**src/rtl/spi_device_rx.sv**
```systemverilog
// SPI peripheral receiver: oversamples SCLK/nCS/SDI in the clk_i domain,
// deserialises MSB-first bytes and queues them in a small valid/ready FIFO.
//
// state | meaning
// IDLE  | waiting for a synchronised nCS falling edge, bit counter held at 0
// RECV  | inside an nCS-low window, shifting one bit per sample edge
module spi_device_rx #(
  parameter int FIFO_DEPTH    = 4,
  parameter int SYNC_STAGES   = 2,
  parameter int CPOL          = 1,
  parameter int SAMPLE_RISING = 1
) (
  input  logic                            clk_i,
  input  logic                            rst_ni,
  input  logic                            SCLK_i,
  input  logic                            nCS_i,
  input  logic                            SDI_i,
  output logic [7:0]                      rx_data_o,
  output logic                            rx_valid_o,
  input  logic                            rx_ready_i,
  output logic [$clog2(FIFO_DEPTH):0]     rx_level_o,
  output logic                            busy_o,
  output logic                            overflow_o,
  output logic                            frame_err_o,
  input  logic                            clr_err_i
);

  localparam int AW = $clog2(FIFO_DEPTH);
  localparam int LW = AW + 1;

  localparam logic [0:0] IDLE = 1'b0;
  localparam logic [0:0] RECV = 1'b1;

  localparam logic SCLK_IDLE = (CPOL != 0);

  logic [SYNC_STAGES-1:0] sclk_sync_q, ncs_sync_q, sdi_sync_q;
  logic                   sclk_hist_q, ncs_hist_q;

  always_ff @(posedge clk_i or negedge rst_ni) begin
    if (!rst_ni) begin
      sclk_sync_q <= {SYNC_STAGES{SCLK_IDLE}};
      ncs_sync_q  <= '1;
      sdi_sync_q  <= '1;
      sclk_hist_q <= SCLK_IDLE;
      ncs_hist_q  <= 1'b1;
    end else begin
      sclk_sync_q <= {sclk_sync_q[SYNC_STAGES-2:0], SCLK_i};
      ncs_sync_q  <= {ncs_sync_q[SYNC_STAGES-2:0], nCS_i};
      sdi_sync_q  <= {sdi_sync_q[SYNC_STAGES-2:0], SDI_i};
      sclk_hist_q <= sclk_sync_q[SYNC_STAGES-1];
      ncs_hist_q  <= ncs_sync_q[SYNC_STAGES-1];
    end
  end

  logic sclk_s, ncs_s, sdi_s;
  logic sample_edge, ncs_fall, ncs_rise;

  assign sclk_s      = sclk_sync_q[SYNC_STAGES-1];
  assign ncs_s       = ncs_sync_q[SYNC_STAGES-1];
  // SDI leaves the chain at the same depth as SCLK, so it is the bit the host set up
  assign sdi_s       = sdi_sync_q[SYNC_STAGES-1];
  assign sample_edge = (SAMPLE_RISING != 0) ? (sclk_s & ~sclk_hist_q)
                                            : (~sclk_s & sclk_hist_q);
  assign ncs_fall    = ~ncs_s & ncs_hist_q;
  assign ncs_rise    = ncs_s & ~ncs_hist_q;

  logic [0:0] state_q, state_d;
  logic [2:0] bit_cnt_q, bit_cnt_d;
  logic [7:0] shift_q, shift_d;
  logic [7:0] push_data;
  logic       push, frame_set;

  always_comb begin
    state_d   = state_q;
    bit_cnt_d = bit_cnt_q;
    shift_d   = shift_q;
    push      = 1'b0;
    frame_set = 1'b0;
    push_data = {shift_q[6:0], sdi_s};
    case (state_q)
      IDLE: begin
        bit_cnt_d = '0;
        if (ncs_fall) state_d = RECV;
      end
      RECV: begin
        if (ncs_rise) begin
          state_d   = IDLE;
          frame_set = (bit_cnt_q != 3'd0);
          bit_cnt_d = '0;
          shift_d   = '0;
        end else if (sample_edge && !ncs_s) begin
          shift_d = push_data;
          if (bit_cnt_q == 3'd7) begin
            push      = 1'b1;
            bit_cnt_d = '0;
          end else begin
            bit_cnt_d = bit_cnt_q + 3'd1;
          end
        end
      end
      default: state_d = IDLE;
    endcase
  end

  always_ff @(posedge clk_i or negedge rst_ni) begin
    if (!rst_ni) begin
      state_q   <= IDLE;
      bit_cnt_q <= '0;
      shift_q   <= '0;
    end else begin
      state_q   <= state_d;
      bit_cnt_q <= bit_cnt_d;
      shift_q   <= shift_d;
    end
  end

  // Pointers carry one extra wrap bit so full and empty are distinguishable
  logic [7:0]  mem_q [FIFO_DEPTH];
  logic [AW:0] wr_ptr_q, rd_ptr_q;
  logic [LW-1:0] level;
  logic        full, empty, pop, wr_en, ovf_set;

  assign level   = wr_ptr_q - rd_ptr_q;
  assign full    = (level == LW'(FIFO_DEPTH));
  assign empty   = (level == '0);
  assign pop     = ~empty & rx_ready_i;
  assign wr_en   = push & (~full | pop);
  assign ovf_set = push & full & ~pop;

  always_ff @(posedge clk_i or negedge rst_ni) begin
    if (!rst_ni) begin
      for (int i = 0; i < FIFO_DEPTH; i++) mem_q[i] <= '0;
      wr_ptr_q <= '0;
      rd_ptr_q <= '0;
    end else begin
      if (wr_en) begin
        mem_q[wr_ptr_q[AW-1:0]] <= push_data;
        wr_ptr_q <= wr_ptr_q + 1'b1;
      end
      if (pop) rd_ptr_q <= rd_ptr_q + 1'b1;
    end
  end

  logic ovf_q, ferr_q;

  // A set in the same cycle as a clear leaves the flag high
  always_ff @(posedge clk_i or negedge rst_ni) begin
    if (!rst_ni) begin
      ovf_q  <= 1'b0;
      ferr_q <= 1'b0;
    end else begin
      ovf_q  <= (ovf_q & ~clr_err_i) | ovf_set;
      ferr_q <= (ferr_q & ~clr_err_i) | frame_set;
    end
  end

  assign rx_data_o   = mem_q[rd_ptr_q[AW-1:0]];
  assign rx_valid_o  = ~empty;
  assign rx_level_o  = level;
  assign busy_o      = ~ncs_s;
  assign overflow_o  = ovf_q;
  assign frame_err_o = ferr_q;

endmodule

```
**config.mk**
```make
export PLATFORM = asap7
export DESIGN_NAME = spi_device_rx
export DESIGN_NICKNAME = d
export VERILOG_FILES = /design/src/rtl/spi_device_rx.sv
export SDC_FILE = /design/constraint.sdc
export NUM_CORES = 1
export LEC_CHECK = 0
export BUFFER_PORTS_ARGS = -buffer_cell BUFx2_ASAP7_75t_R
export CAP_MARGIN = 40
export CORE_MARGIN = 1
export CORE_UTILIZATION = 50
export CORNER = BC
export CTS_CLUSTER_DIAMETER = 8
export CTS_CLUSTER_SIZE = 12
export DETAILED_ROUTE_END_ITERATION = 12
export PLACE_DENSITY = 0.7
export RECOVER_POWER = 100
export SYNTH_ARGS = -nofsm -noshare
export SYNTH_HDL_FRONTEND = slang
export SYNTH_SLANG_ARGS = --single-unit
```
**constraint.sdc**
```tcl
# times in ps, capacitances in fF
create_clock -name clk_i -period 380 [get_ports clk_i]
set_input_delay 38 -clock clk_i [delete_from_list [all_inputs] [get_ports clk_i]]
set_output_delay 38 -clock clk_i [all_outputs]
set_load 0.5 [all_outputs]
```
==> summary.md, run 1 <==
| Metric | Value |
|---|---|
| Status | completed |
| Routed Antenna Nets | 0 |
| WL M2 | around 300 um |
| Cts bufs inserted | 9 |
| Crit path DAT | approximately 330 ps |
| WL M4 | 62 um |
| Power, Total | 0.368 mW |
| Hold_ws | 7.55 ps |
| Layout Nets | 361 |
| Vias in the first global route | roughly 2400 |
| Worst VDD drop | 0.00178 V |
| Yosys Warn Count | 1 |
| Area grow syn2layout | 16.5% |
| Die height | about 11 um |
| Row Count | 33 |
| Main flop type after synthesis | DFFASRHQNx1 |
| Sink Count | between 50 and 60 |
| Top Metal Used | M5 |
| Worst-path cell chain | INVx1, NAND2x1, FAx1, XNOR2x2, XNOR2x2, AO21x1, OR3x1, AOI21x1 |
| Asr flop ratio synth | 100% |
| Routed wire length per instance | approximately 1.8 um |
| Critical path required time | 410 ps |
| Leakage | around 26 nW |
| Final Max Slew Viols | 0 |
| Commonest non-fill, non-tap cells in the layout | DFFASRHQNx1 (59), TIEHIx1 (59), BUFx2 (41), INVx1 (31), OA21x2 (26) |
| Total negative setup slack | 0 ps |
| Final hold vios | 0 |
| HPWL after DPL | between 500 and 600 um |
| # setup viols final | 0 |
| Pre-antenna DRT Iters | 4 |
| Critical path's top delay family | flip-flops |
| Total of max-cap violations | 0 |
| Crit-path most repeated cell | XNOR2x2 |
| WP buf/inv | 1 |
| # fillers | 454 |
| Total number of vias | 2766 |
| DIE WIDTH | 11.2 um |
| Register area | 22.4 sq um |
| Port bufs | 21 |
| Worst skew pair latency | roughly 45 ps |
| Slew @ Worst Pin | about 110 ps |
| M3 wire length | ~360 um |
| Slew HR | approximately two thirds |
| CP Launch Type | flop |
| Worst Path Max Fanout | 11 |
| Synthesized cell area | 42.5 sq um |
| Initial Util | 52.0% |
| 1st-iter DRT viols | between 60 and 70 |
| # IOs | 22 |
| Final wirelength | 750 um |
| Antenna cells | 0 |
| Post-Syn Instances | 266 |
| Pwr/cell area | roughly 7400 nW/um^2 |
| # DRC | 0 |
| Fin crit period | between 300 and 400 ps |
| Clock Path Buffers | 2 |
| Tcrit/Tclk final | about four fifths |
| Detailed-route vias per instance | between 6 and 7 |
| Slowest cell on the critical path | DFFASRHQNx1 |
| Sequential fraction of the synthesis area | 52.6% |
| Synth cell types | 26 |
| CTS tree | built |
| Share of layout cells above drive strength 1 | 32.1% |
| Seq cells post-synth | 59 |
| H-Tree Depth | 3 |
| Setup Buffers After CTS | 0 |
| Clock Tree Root | BUFx2 |
| Setup CP Type | flop to flop |
| Final core occ | 60.6% |
| GR Overflow Total | 0 |
| GR Util All Layers | about 7.7% |
| Worst-path clk slew | between 20 and 25 ps |
| Final worst slack | approximately 75 ps |
| Die area | around 130 sq um |
| Area of the multi-input gates | between 15 and 20 sq um |
| Final GP Congestion | roughly 0.56 |
| Syn_area_per_cell | 0.160 sq um |
| Fmax | around 3.3 GHz |
| CP endpoint kind | flop |
| Core footprint | roughly 82 sq um |
| Setup Slack @ Placement | about 86 ps |
| First-pass GRT wire length | between 1 and 1.5 mm |
| Largest net degree at the start of global routing | 33 |
| Worst hold path type | primary input to flop |
| Unrepaired setup endpoints after global routing | no |
| Setup Skew | approximately 4.4 ps |
| Post-CTS Resized | 0 |
| Max incr delay on CP | between 70 and 80 ps |
cells in the mapped netlist (all sizes together) (8+ instances only):
library cell / instances / share of area [%]
DFFASRHQN: 59 / 53
INV: 31 / 3.2
OA21: 26 / 6.2
NAND2: 23 / 4.7
AOI21: 19 / 5.2
BUF: 16 / 3.7
AO21: 10 / 2.1
OAI21: 10 / 2.7
OR2: 10 / 2.1
OR4: 10 / 2.7
AND4: 9 / 2.2
OA211: 9 / 2.5
OAI22: 8 / 2.7
XNOR2: 8 / 3.0
flip-flops by register name, summed over array words and instances, names as in the netlist:
signal and count:
bit_cnt_q 3, frame_err_o 1, mem_q 32, ncs_hist_q 1, ncs_sync_q 2, overflow_o 1, rd_ptr_q 3, sclk_hist_q 1
sclk_sync_q 2, sdi_sync_q 2, shift_q 7, state_q 1, wr_ptr_q 3
report_power, final:
group	leakage, nW	internal [mW]	switching, mW
registers	6.67	0.165	0.00583
logic	18.3	0.00655	0.0167
clock network	1.19	0.0859	0.0878
cells by family after synthesis:
kind of cell / after synthesis / share of synthesized area, %
flops: 59 / 52.6
other cells: 1 / 0.103
buf+inv: 47 / 6.89
simple gates: 66 / 14.5
xor+xnor: 9 / 3.39
fa+ha+maj: 1 / 0.480
compound gates: 83 / 22.0
tightest hold or removal path: stages:
cell	delay (ps)
BUFx2	14
AOI21x1	8
NOR2x1	7
per-stage QoR:
stage / instance area, sq um / std cells
after global routing: 49.5 / 424
after CTS: 49.6 / 421
final: 49.5 / 424
after global placement: 47.4 / 400
after floorplan: 45.1 / 324
after detailed placement: 47.7 / 401
routing by layer:
layer	vias up	global-route usage, %
M4	26	1.97
M1	1014	-
M2	1577	18.7
M3	149	14.3
M5	0	2.85
M6	0	0
M7	-	0
final timing paths:
kind | slack, ps | start | cells past startpoint | to
max in group asynchronous | 286 | rst_ni | 2 | mem_q[1]
hold / removal | 8 | rx_ready_i | 3 | rd_ptr_q[0]
setup / recovery | 75 | rd_ptr_q[0] | 8 | mem_q[16]
min in group asynchronous | 9 | rst_ni | 1 | shift_q[3]
setup reg to reg | 75 | rd_ptr_q[0] | 8 | mem_q[16]
hold reg to reg | 31 | sdi_sync_q[0] | 1 | sdi_sync_q[1]
cell type report:
type	count	share of cell area, %
sequential	59	45.2
multi-input combinational	159	34.7
inverter	31	2.74
tie	59	5.21
clock inverter	3	0.442
tap	66	3.89
timing repair buffer	34	5.09
clock buffer	13	2.77
what timing repair did:
action,CTS,global route
endpoints found under the setup margin,0,0
hold endpoints to repair,5,3
hold buffers,4,3
No activity file was read; power rests on OpenSTA's default activity.
==> run 2, diff against run 1 <==
==> constraint.sdc (replaced) <==
# times in ps, capacitances in fF
create_clock -name clk_i -period 320 [get_ports clk_i]
set_input_delay 32 -clock clk_i [delete_from_list [all_inputs] [get_ports clk_i]]
set_output_delay 32 -clock clk_i [all_outputs]
set_load 0.5 [all_outputs]
==> run 2 against run 1 <==
Against the previous run:
- non-clock buffer count rose by 2
- utilization rose by 0.11 points
- clock skew rose by 0.13 ps
- sequential power rose by 19%
- routed wire length rose by 0.27%
- global-route usage rose by 0.14 points
- power rose by 17%
- critical path depth fell by 1
- via count rose by 1.3%
==> summary.md, run 2 (synthesis results as in run 1) <==
| Metric | Value |
|---|---|
| # IOs | 22 |
| Unrepaired setup endpoints after global routing | no |
| Layout Nets | about 360 |
| Die height | between 10 and 15 um |
| CP Launch Type | flop |
| Fmax | around 3.6 GHz |
| Commonest non-fill, non-tap cells in the layout | DFFASRHQNx1 (59), TIEHIx1 (59), BUFx2 (43), INVx1 (31), OA21x2 (26) |
| Slew @ Worst Pin | about 140 ps |
| Worst skew pair latency | about 46 ps |
| Largest net degree at the start of global routing | 40 |
| Fin crit period | around 280 ps |
| Final hold vios | 0 |
| Worst Path Max Fanout | 27 |
| Routed wire length per instance | between 1.5 and 2 um |
| CTS tree | built |
| Routed Antenna Nets | 0 |
| Clock Path Buffers | 2 |
| Setup Skew | about 4.5 ps |
| Port bufs | 21 |
| Initial Util | between 50% and 60% |
| Core footprint | around 82 sq um |
| Critical path's top delay family | buffers and inverters |
| Clock Tree Root | BUFx2 |
| Total number of vias | between 2000 and 3000 |
| Cts bufs inserted | 9 |
| Pre-antenna DRT Iters | 4 |
| Worst-path clk slew | between 20 and 25 ps |
| Tcrit/Tclk final | between 80 and 90% |
| Pwr/cell area | 8660 nW/um^2 |
| Worst hold path type | primary input to flop |
| Area of the multi-input gates | about 17 sq um |
| Leakage | 26.2 nW |
| HPWL after DPL | between 500 and 600 um |
| Total negative setup slack | 0 ps |
| GR Overflow Total | 0 |
| Sink Count | a little under 60 |
| Final cell count without fillers | 426 |
| Share of layout cells above drive strength 1 | roughly a third |
| Area grow syn2layout | 16.7% |
| Row Count | 33 |
| Crit path DAT | around 320 ps |
| # setup viols final | 0 |
| Crit-path most repeated cell | BUFx2 |
| Final wirelength | around 750 um |
| Max incr delay on CP | slightly above 50 ps |
| Vias in the first global route | between 2000 and 2500 |
| First-pass GRT wire length | around 1.2 mm |
| Final Max Slew Viols | 0 |
| Critical path required time | ~360 ps |
| Biggest regs | mem_q x32, shift_q x7 |
| Worst VDD drop | approximately 0.0026 V |
| Dpl cells | roughly 400 |
| GR Util All Layers | between 7 and 8% |
| Total of max-cap violations | 0 |
| Largest register FFs | 32 |
| 1st-iter DRT viols | 70 |
| Antenna cells | 0 |
| Detailed-route vias per instance | between 6 and 7 |
| Register area | around 22 sq um |
| Final GP Congestion | roughly 0.55 |
| Largest Register | mem_q |
| H-Tree Depth | 3 |
| # DRC | 0 |
| CP endpoint kind | flop |
| Slowest cell on the critical path | DFFASRHQNx1 |
| Slew HR | approximately 57% |
| Die area | 126 sq um |
| DIE WIDTH | ~11 um |
| Setup CP Type | flop to flop |
| Worst-path cell chain | BUFx2, XNOR2x2, AND3x1, AO21x1, BUFx2, OR4x2, OA21x2 |
| # fillers | between 400 and 500 |
| Status | completed |
| WP buf/inv | 2 |
## run 2: changes by cell type in the layout (fill, tap and decap cells not counted)
cell    previous run  this run
BUFx2             41        43
AND3x1             4         5
AND3x2             1         0
BUFx12             2         1
BUFx8              1         2
INVx3              3         2
INVx4              0         1
## run 2: repair_timing
action                                 4_1_cts  5_1_grt
setup buffers                                0        0
gates resized for setup                      0        0
endpoints found under the hold margin        5        1
hold buffers                                 7        1
## run 2: final timing paths
check / start / to / slack (ps) / cells after the start
max: rd_ptr_q[1] / mem_q[0] / 40 / 7
min in group asynchronous: rst_ni / bit_cnt_q[0] / 6 / 1
max reg2reg: rd_ptr_q[1] / mem_q[0] / 40 / 7
min: rx_ready_i / rd_ptr_q[0] / 4 / 3
max in group asynchronous: rst_ni / mem_q[26] / 221 / 2
min reg2reg: sdi_sync_q[0] / sdi_sync_q[1] / 31 / 1
## run 2: report_power, final
part	internal (mW)	leakage [nW]	total, mW	switching, mW
clock	0.0952	1.13	0.199	0.104
sequential	0.196	6.67	0.203	0.00687
combinational	0.00791	18.4	0.0280	0.0200
## run 2: cell type report
class                      instances  share of cell area (%)
timing repair buffer              36                    5.38
sequential                        59                    45.1
clock buffer                      13                    2.64
clock inverter                     3                   0.470
tap                               66                    3.88
inverter                          31                    2.73
multi-input combinational        159                    34.6
tie                               59                    5.20
## run 2: tightest hold or removal path, cell delays in order
cell and delay [ps]:
BUFx2 14, AOI21x1 8, NOR2x1 8
## run 2: metrics by stage
| step | hold WS (ps) | util (%) | total power, mW | setup WS (ps) | area (sq um) |
|---|---|---|---|---|---|
| final | 4.09 | 60.7 | 0.430 | 39.8 | 49.6 |
| after global routing | 1.81 | 60.7 | 0.442 | 30.6 | 49.6 |
| after CTS | 1.47 | 60.7 | 0.431 | 55.8 | 49.6 |
| after detailed placement | 31.3 | 58.1 | 0.235 | 61.0 | 47.6 |
| after global placement | 31.1 | 58.1 | 0.235 | 64.3 | 47.6 |
| after floorplan | 6.21 | - | 0.224 | 47.5 | 45.1 |
## run 2: metal layers
| layer | up-vias | GRT usage, % | wire length, um |
|---|---|---|---|
| M7 | - | 0 | 0 |
| M6 | 0 | 0 | 0 |
| M5 | 0 | 2.65 | 19 |
| M4 | 27 | 1.90 | 60 |
| M3 | 135 | 14.3 | 365 |
| M2 | 1621 | 19.7 | 306 |
| M1 | 1018 | - | - |
==> run 3, diff against run 2 <==
--- a/config.mk
+++ b/config.mk
@@ -5,15 +5,14 @@
 export SDC_FILE = /design/constraint.sdc
 export NUM_CORES = 1
 export LEC_CHECK = 0
-export BUFFER_PORTS_ARGS = -buffer_cell BUFx2_ASAP7_75t_R
-export CAP_MARGIN = 40
 export CORE_MARGIN = 1
 export CORE_UTILIZATION = 50
 export CORNER = BC
 export CTS_CLUSTER_DIAMETER = 8
 export CTS_CLUSTER_SIZE = 12
 export DETAILED_ROUTE_END_ITERATION = 12
-export PLACE_DENSITY = 0.7
+export DONT_BUFFER_PORTS = 1
+export PLACE_DENSITY = 0.68
 export RECOVER_POWER = 100
 export SYNTH_ARGS = -nofsm -noshare
 export SYNTH_HDL_FRONTEND = slang
==> run 3 against run 2 <==
Against the previous run:
- count of clock-buffer cells in the layout grew 2
- clock skew shrank 0.58 ps
- power shrank 2.3%
- critical path depth shrank 1
- register-to-register slack lost 2 ps
- cell count shrank 3.3%
- first-iteration DRC count grew 24%
- die area is the same
- utilization shrank 1.3 points
- flip-flop and latch count is the same
- design area shrank 2.2%
- critical endpoint is now wr_ptr_q[2]
- largest cell class unchanged
==> summary.md, run 3 (synthesis results as in run 1) <==
| Metric | Value |
|---|---|
| Status | completed |
| Worst r2r path cells | 6 |
| Largest Register | mem_q |
| Antenna cells | 0 |
| DIE WIDTH | 11.2 um |
| Port bufs | 0 |
| Final Max Slew Viols | 0 |
| P_int | between 0.2 and 0.3 mW |
| HPWL after DPL | roughly 500 um |
| Tcrit/Tclk final | roughly nine tenths |
| Initial Util | 52.0% |
| Setup Buffers After CTS | 0 |
| CP endpoint kind | flop |
| Final core occ | 59.3% |
| Biggest regs | mem_q x32, shift_q x7 |
| Layout Nets | between 300 and 400 |
| Setup Skew | roughly 3.9 ps |
| Register area | around 22 sq um |
| GR Util All Layers | between 7 and 8% |
| Setup crit start | rd_ptr_q[1] |
| Worst VDD drop | about 0.0023 V |
| Sw power | 0.123 mW |
| Largest register FFs | 32 |
| Total negative setup slack | 0 ps |
| Unrepaired setup endpoints after global routing | no |
| Pre-antenna DRT Iters | 4 |
| Fmax | roughly 3.5 GHz |
| Detailed-route vias per instance | between 6 and 7 |
| Total of max-cap violations | 0 |
| Gate power share | 6.4% |
| CTS tree | built |
| Worst Path Max Fanout | 27 |
| Crit Reg-Reg Startpoint | rd_ptr_q[1] |
| 1st-iter DRT viols | 87 |
| Area grow syn2layout | 14.1% |
| Power, Total | ~0.42 mW |
| # IOs | 22 |
| GR Overflow Total | 0 |
| Cts bufs inserted | 9 |
| Clock Tree Root | BUFx2 |
| CP Launch Type | flop |
| Switching part of the total | between 20 and 30% |
| Vias in the first global route | around 2500 |
| Share of layout cells above drive strength 1 | between 20% and 30% |
| Slew @ Worst Pin | roughly 200 ps |
| Final wirelength | 750 um |
| Commonest non-fill, non-tap cells in the layout | DFFASRHQNx1 (59), TIEHIx1 (59), INVx1 (31), BUFx2 (30), OA21x2 (26) |
| Final hold vios | 0 |
| Die area | between 100 and 150 sq um |
| Worst hold path type | primary input to flop |
| Clock Path Buffers | 2 |
| Worst-path clk slew | 23 ps |
| Hold Startpoint | rx_ready_i |
| Clock power frac | a little under half |
| # setup viols final | 0 |
| Fin crit period | approximately 280 ps |
| Leakage | roughly 25 nW |
| Setup CP Type | flop to flop |
| Area of the multi-input gates | about 17 sq um |
| # fillers | 426 |
| H-Tree Depth | 3 |
| First-pass GRT wire length | between 1 and 1.5 mm |
| Final GP Congestion | roughly 0.53 |
| Pwr/cell area | just under 9000 nW/um^2 |
| Total number of vias | 2716 |
| # DRC | 0 |
| Flop pwr share | between 40% and 50% |
| Row Count | 33 |
| Core footprint | just over 80 sq um |
| Crit path DAT | approximately 310 ps |
| Sink Count | 59 |
| Hold path depth | 2 |
| Die height | approximately 11 um |
| Critical path required time | around 350 ps |
| Worst skew pair latency | between 40 and 50 ps |
| Slew HR | between 30% and 40% |
| Routed wire length per instance | between 1.5 and 2 um |
| Routed Antenna Nets | 0 |
| Largest net degree at the start of global routing | 60 |
==> run 3: what timing repair did <==
item                      in CTS  in global routing
resized for setup              0                  0
hold buffers                  15                  1
hold endpoints to repair      65                  1
==> run 3: worst paths after layout <==
check | slack, ps | endpoint
worst min register to register | 31 | sdi_sync_q[1]
worst max-delay path | 38 | wr_ptr_q[2]
worst max register to register | 38 | wr_ptr_q[2]
min in group asynchronous | 26 | wr_ptr_q[0]
worst min-delay path | 2 | rd_ptr_q[0]
max in group asynchronous | 221 | sdi_sync_q[1]
==> run 3: metrics by stage <==
| step | hold WS, ps | instance area, sq um | worst slack [ps] | std cells |
|---|---|---|---|---|
| after global placement | 17.7 | 45.9 | 61.5 | 380 |
| after detailed placement | 16.7 | 45.9 | 59.3 | 380 |
| after global routing | 0.282 | 48.5 | 30.7 | 412 |
| final | 2.41 | 48.5 | 38.2 | 412 |
| after floorplan | 6.21 | 45.1 | 47.5 | 324 |
| after CTS | 0.584 | 48.5 | 54.4 | 411 |
==> run 3: worst max-delay path: stages (launching register included) <==
cell,delay (ps)
DFFASRHQNx1,51
BUFx2,48
XNOR2x2,37
AND3x1,22
AOI21x1,30
AND3x1,47
XNOR2x2,30
==> run 3: cell type report <==
class / instances / share of cell area (%)
flip-flops and latches: 59 / 46.1
multi-input cells: 159 / 35.4
tie cells: 59 / 5.32
well taps: 66 / 3.97
repair buffers: 22 / 3.42
clock buffers: 15 / 2.88
inverters: 31 / 2.79
clock inverters: 1 / 0.150
==> run 3: routing by layer <==
metal | track usage (%) | share of wire [%] | routed length, um
M7 | 0 | 0 | 0
M6 | 0 | 0 | 0
M5 | 2.51 | 2.5 | 19
M4 | 2.13 | 8.5 | 64
M3 | 15.6 | 51 | 383
M2 | 18.1 | 38 | 283
==> run 3: power by group through the flow <==
stage                     Clock (mW)  Combinational, mW  Sequential (mW)
after global routing           0.199             0.0288            0.204
after detailed placement           0             0.0172            0.209
after CTS                      0.190             0.0265            0.203
after global placement             0             0.0171            0.209
final                          0.189             0.0268            0.203
after floorplan                    0             0.0164            0.208
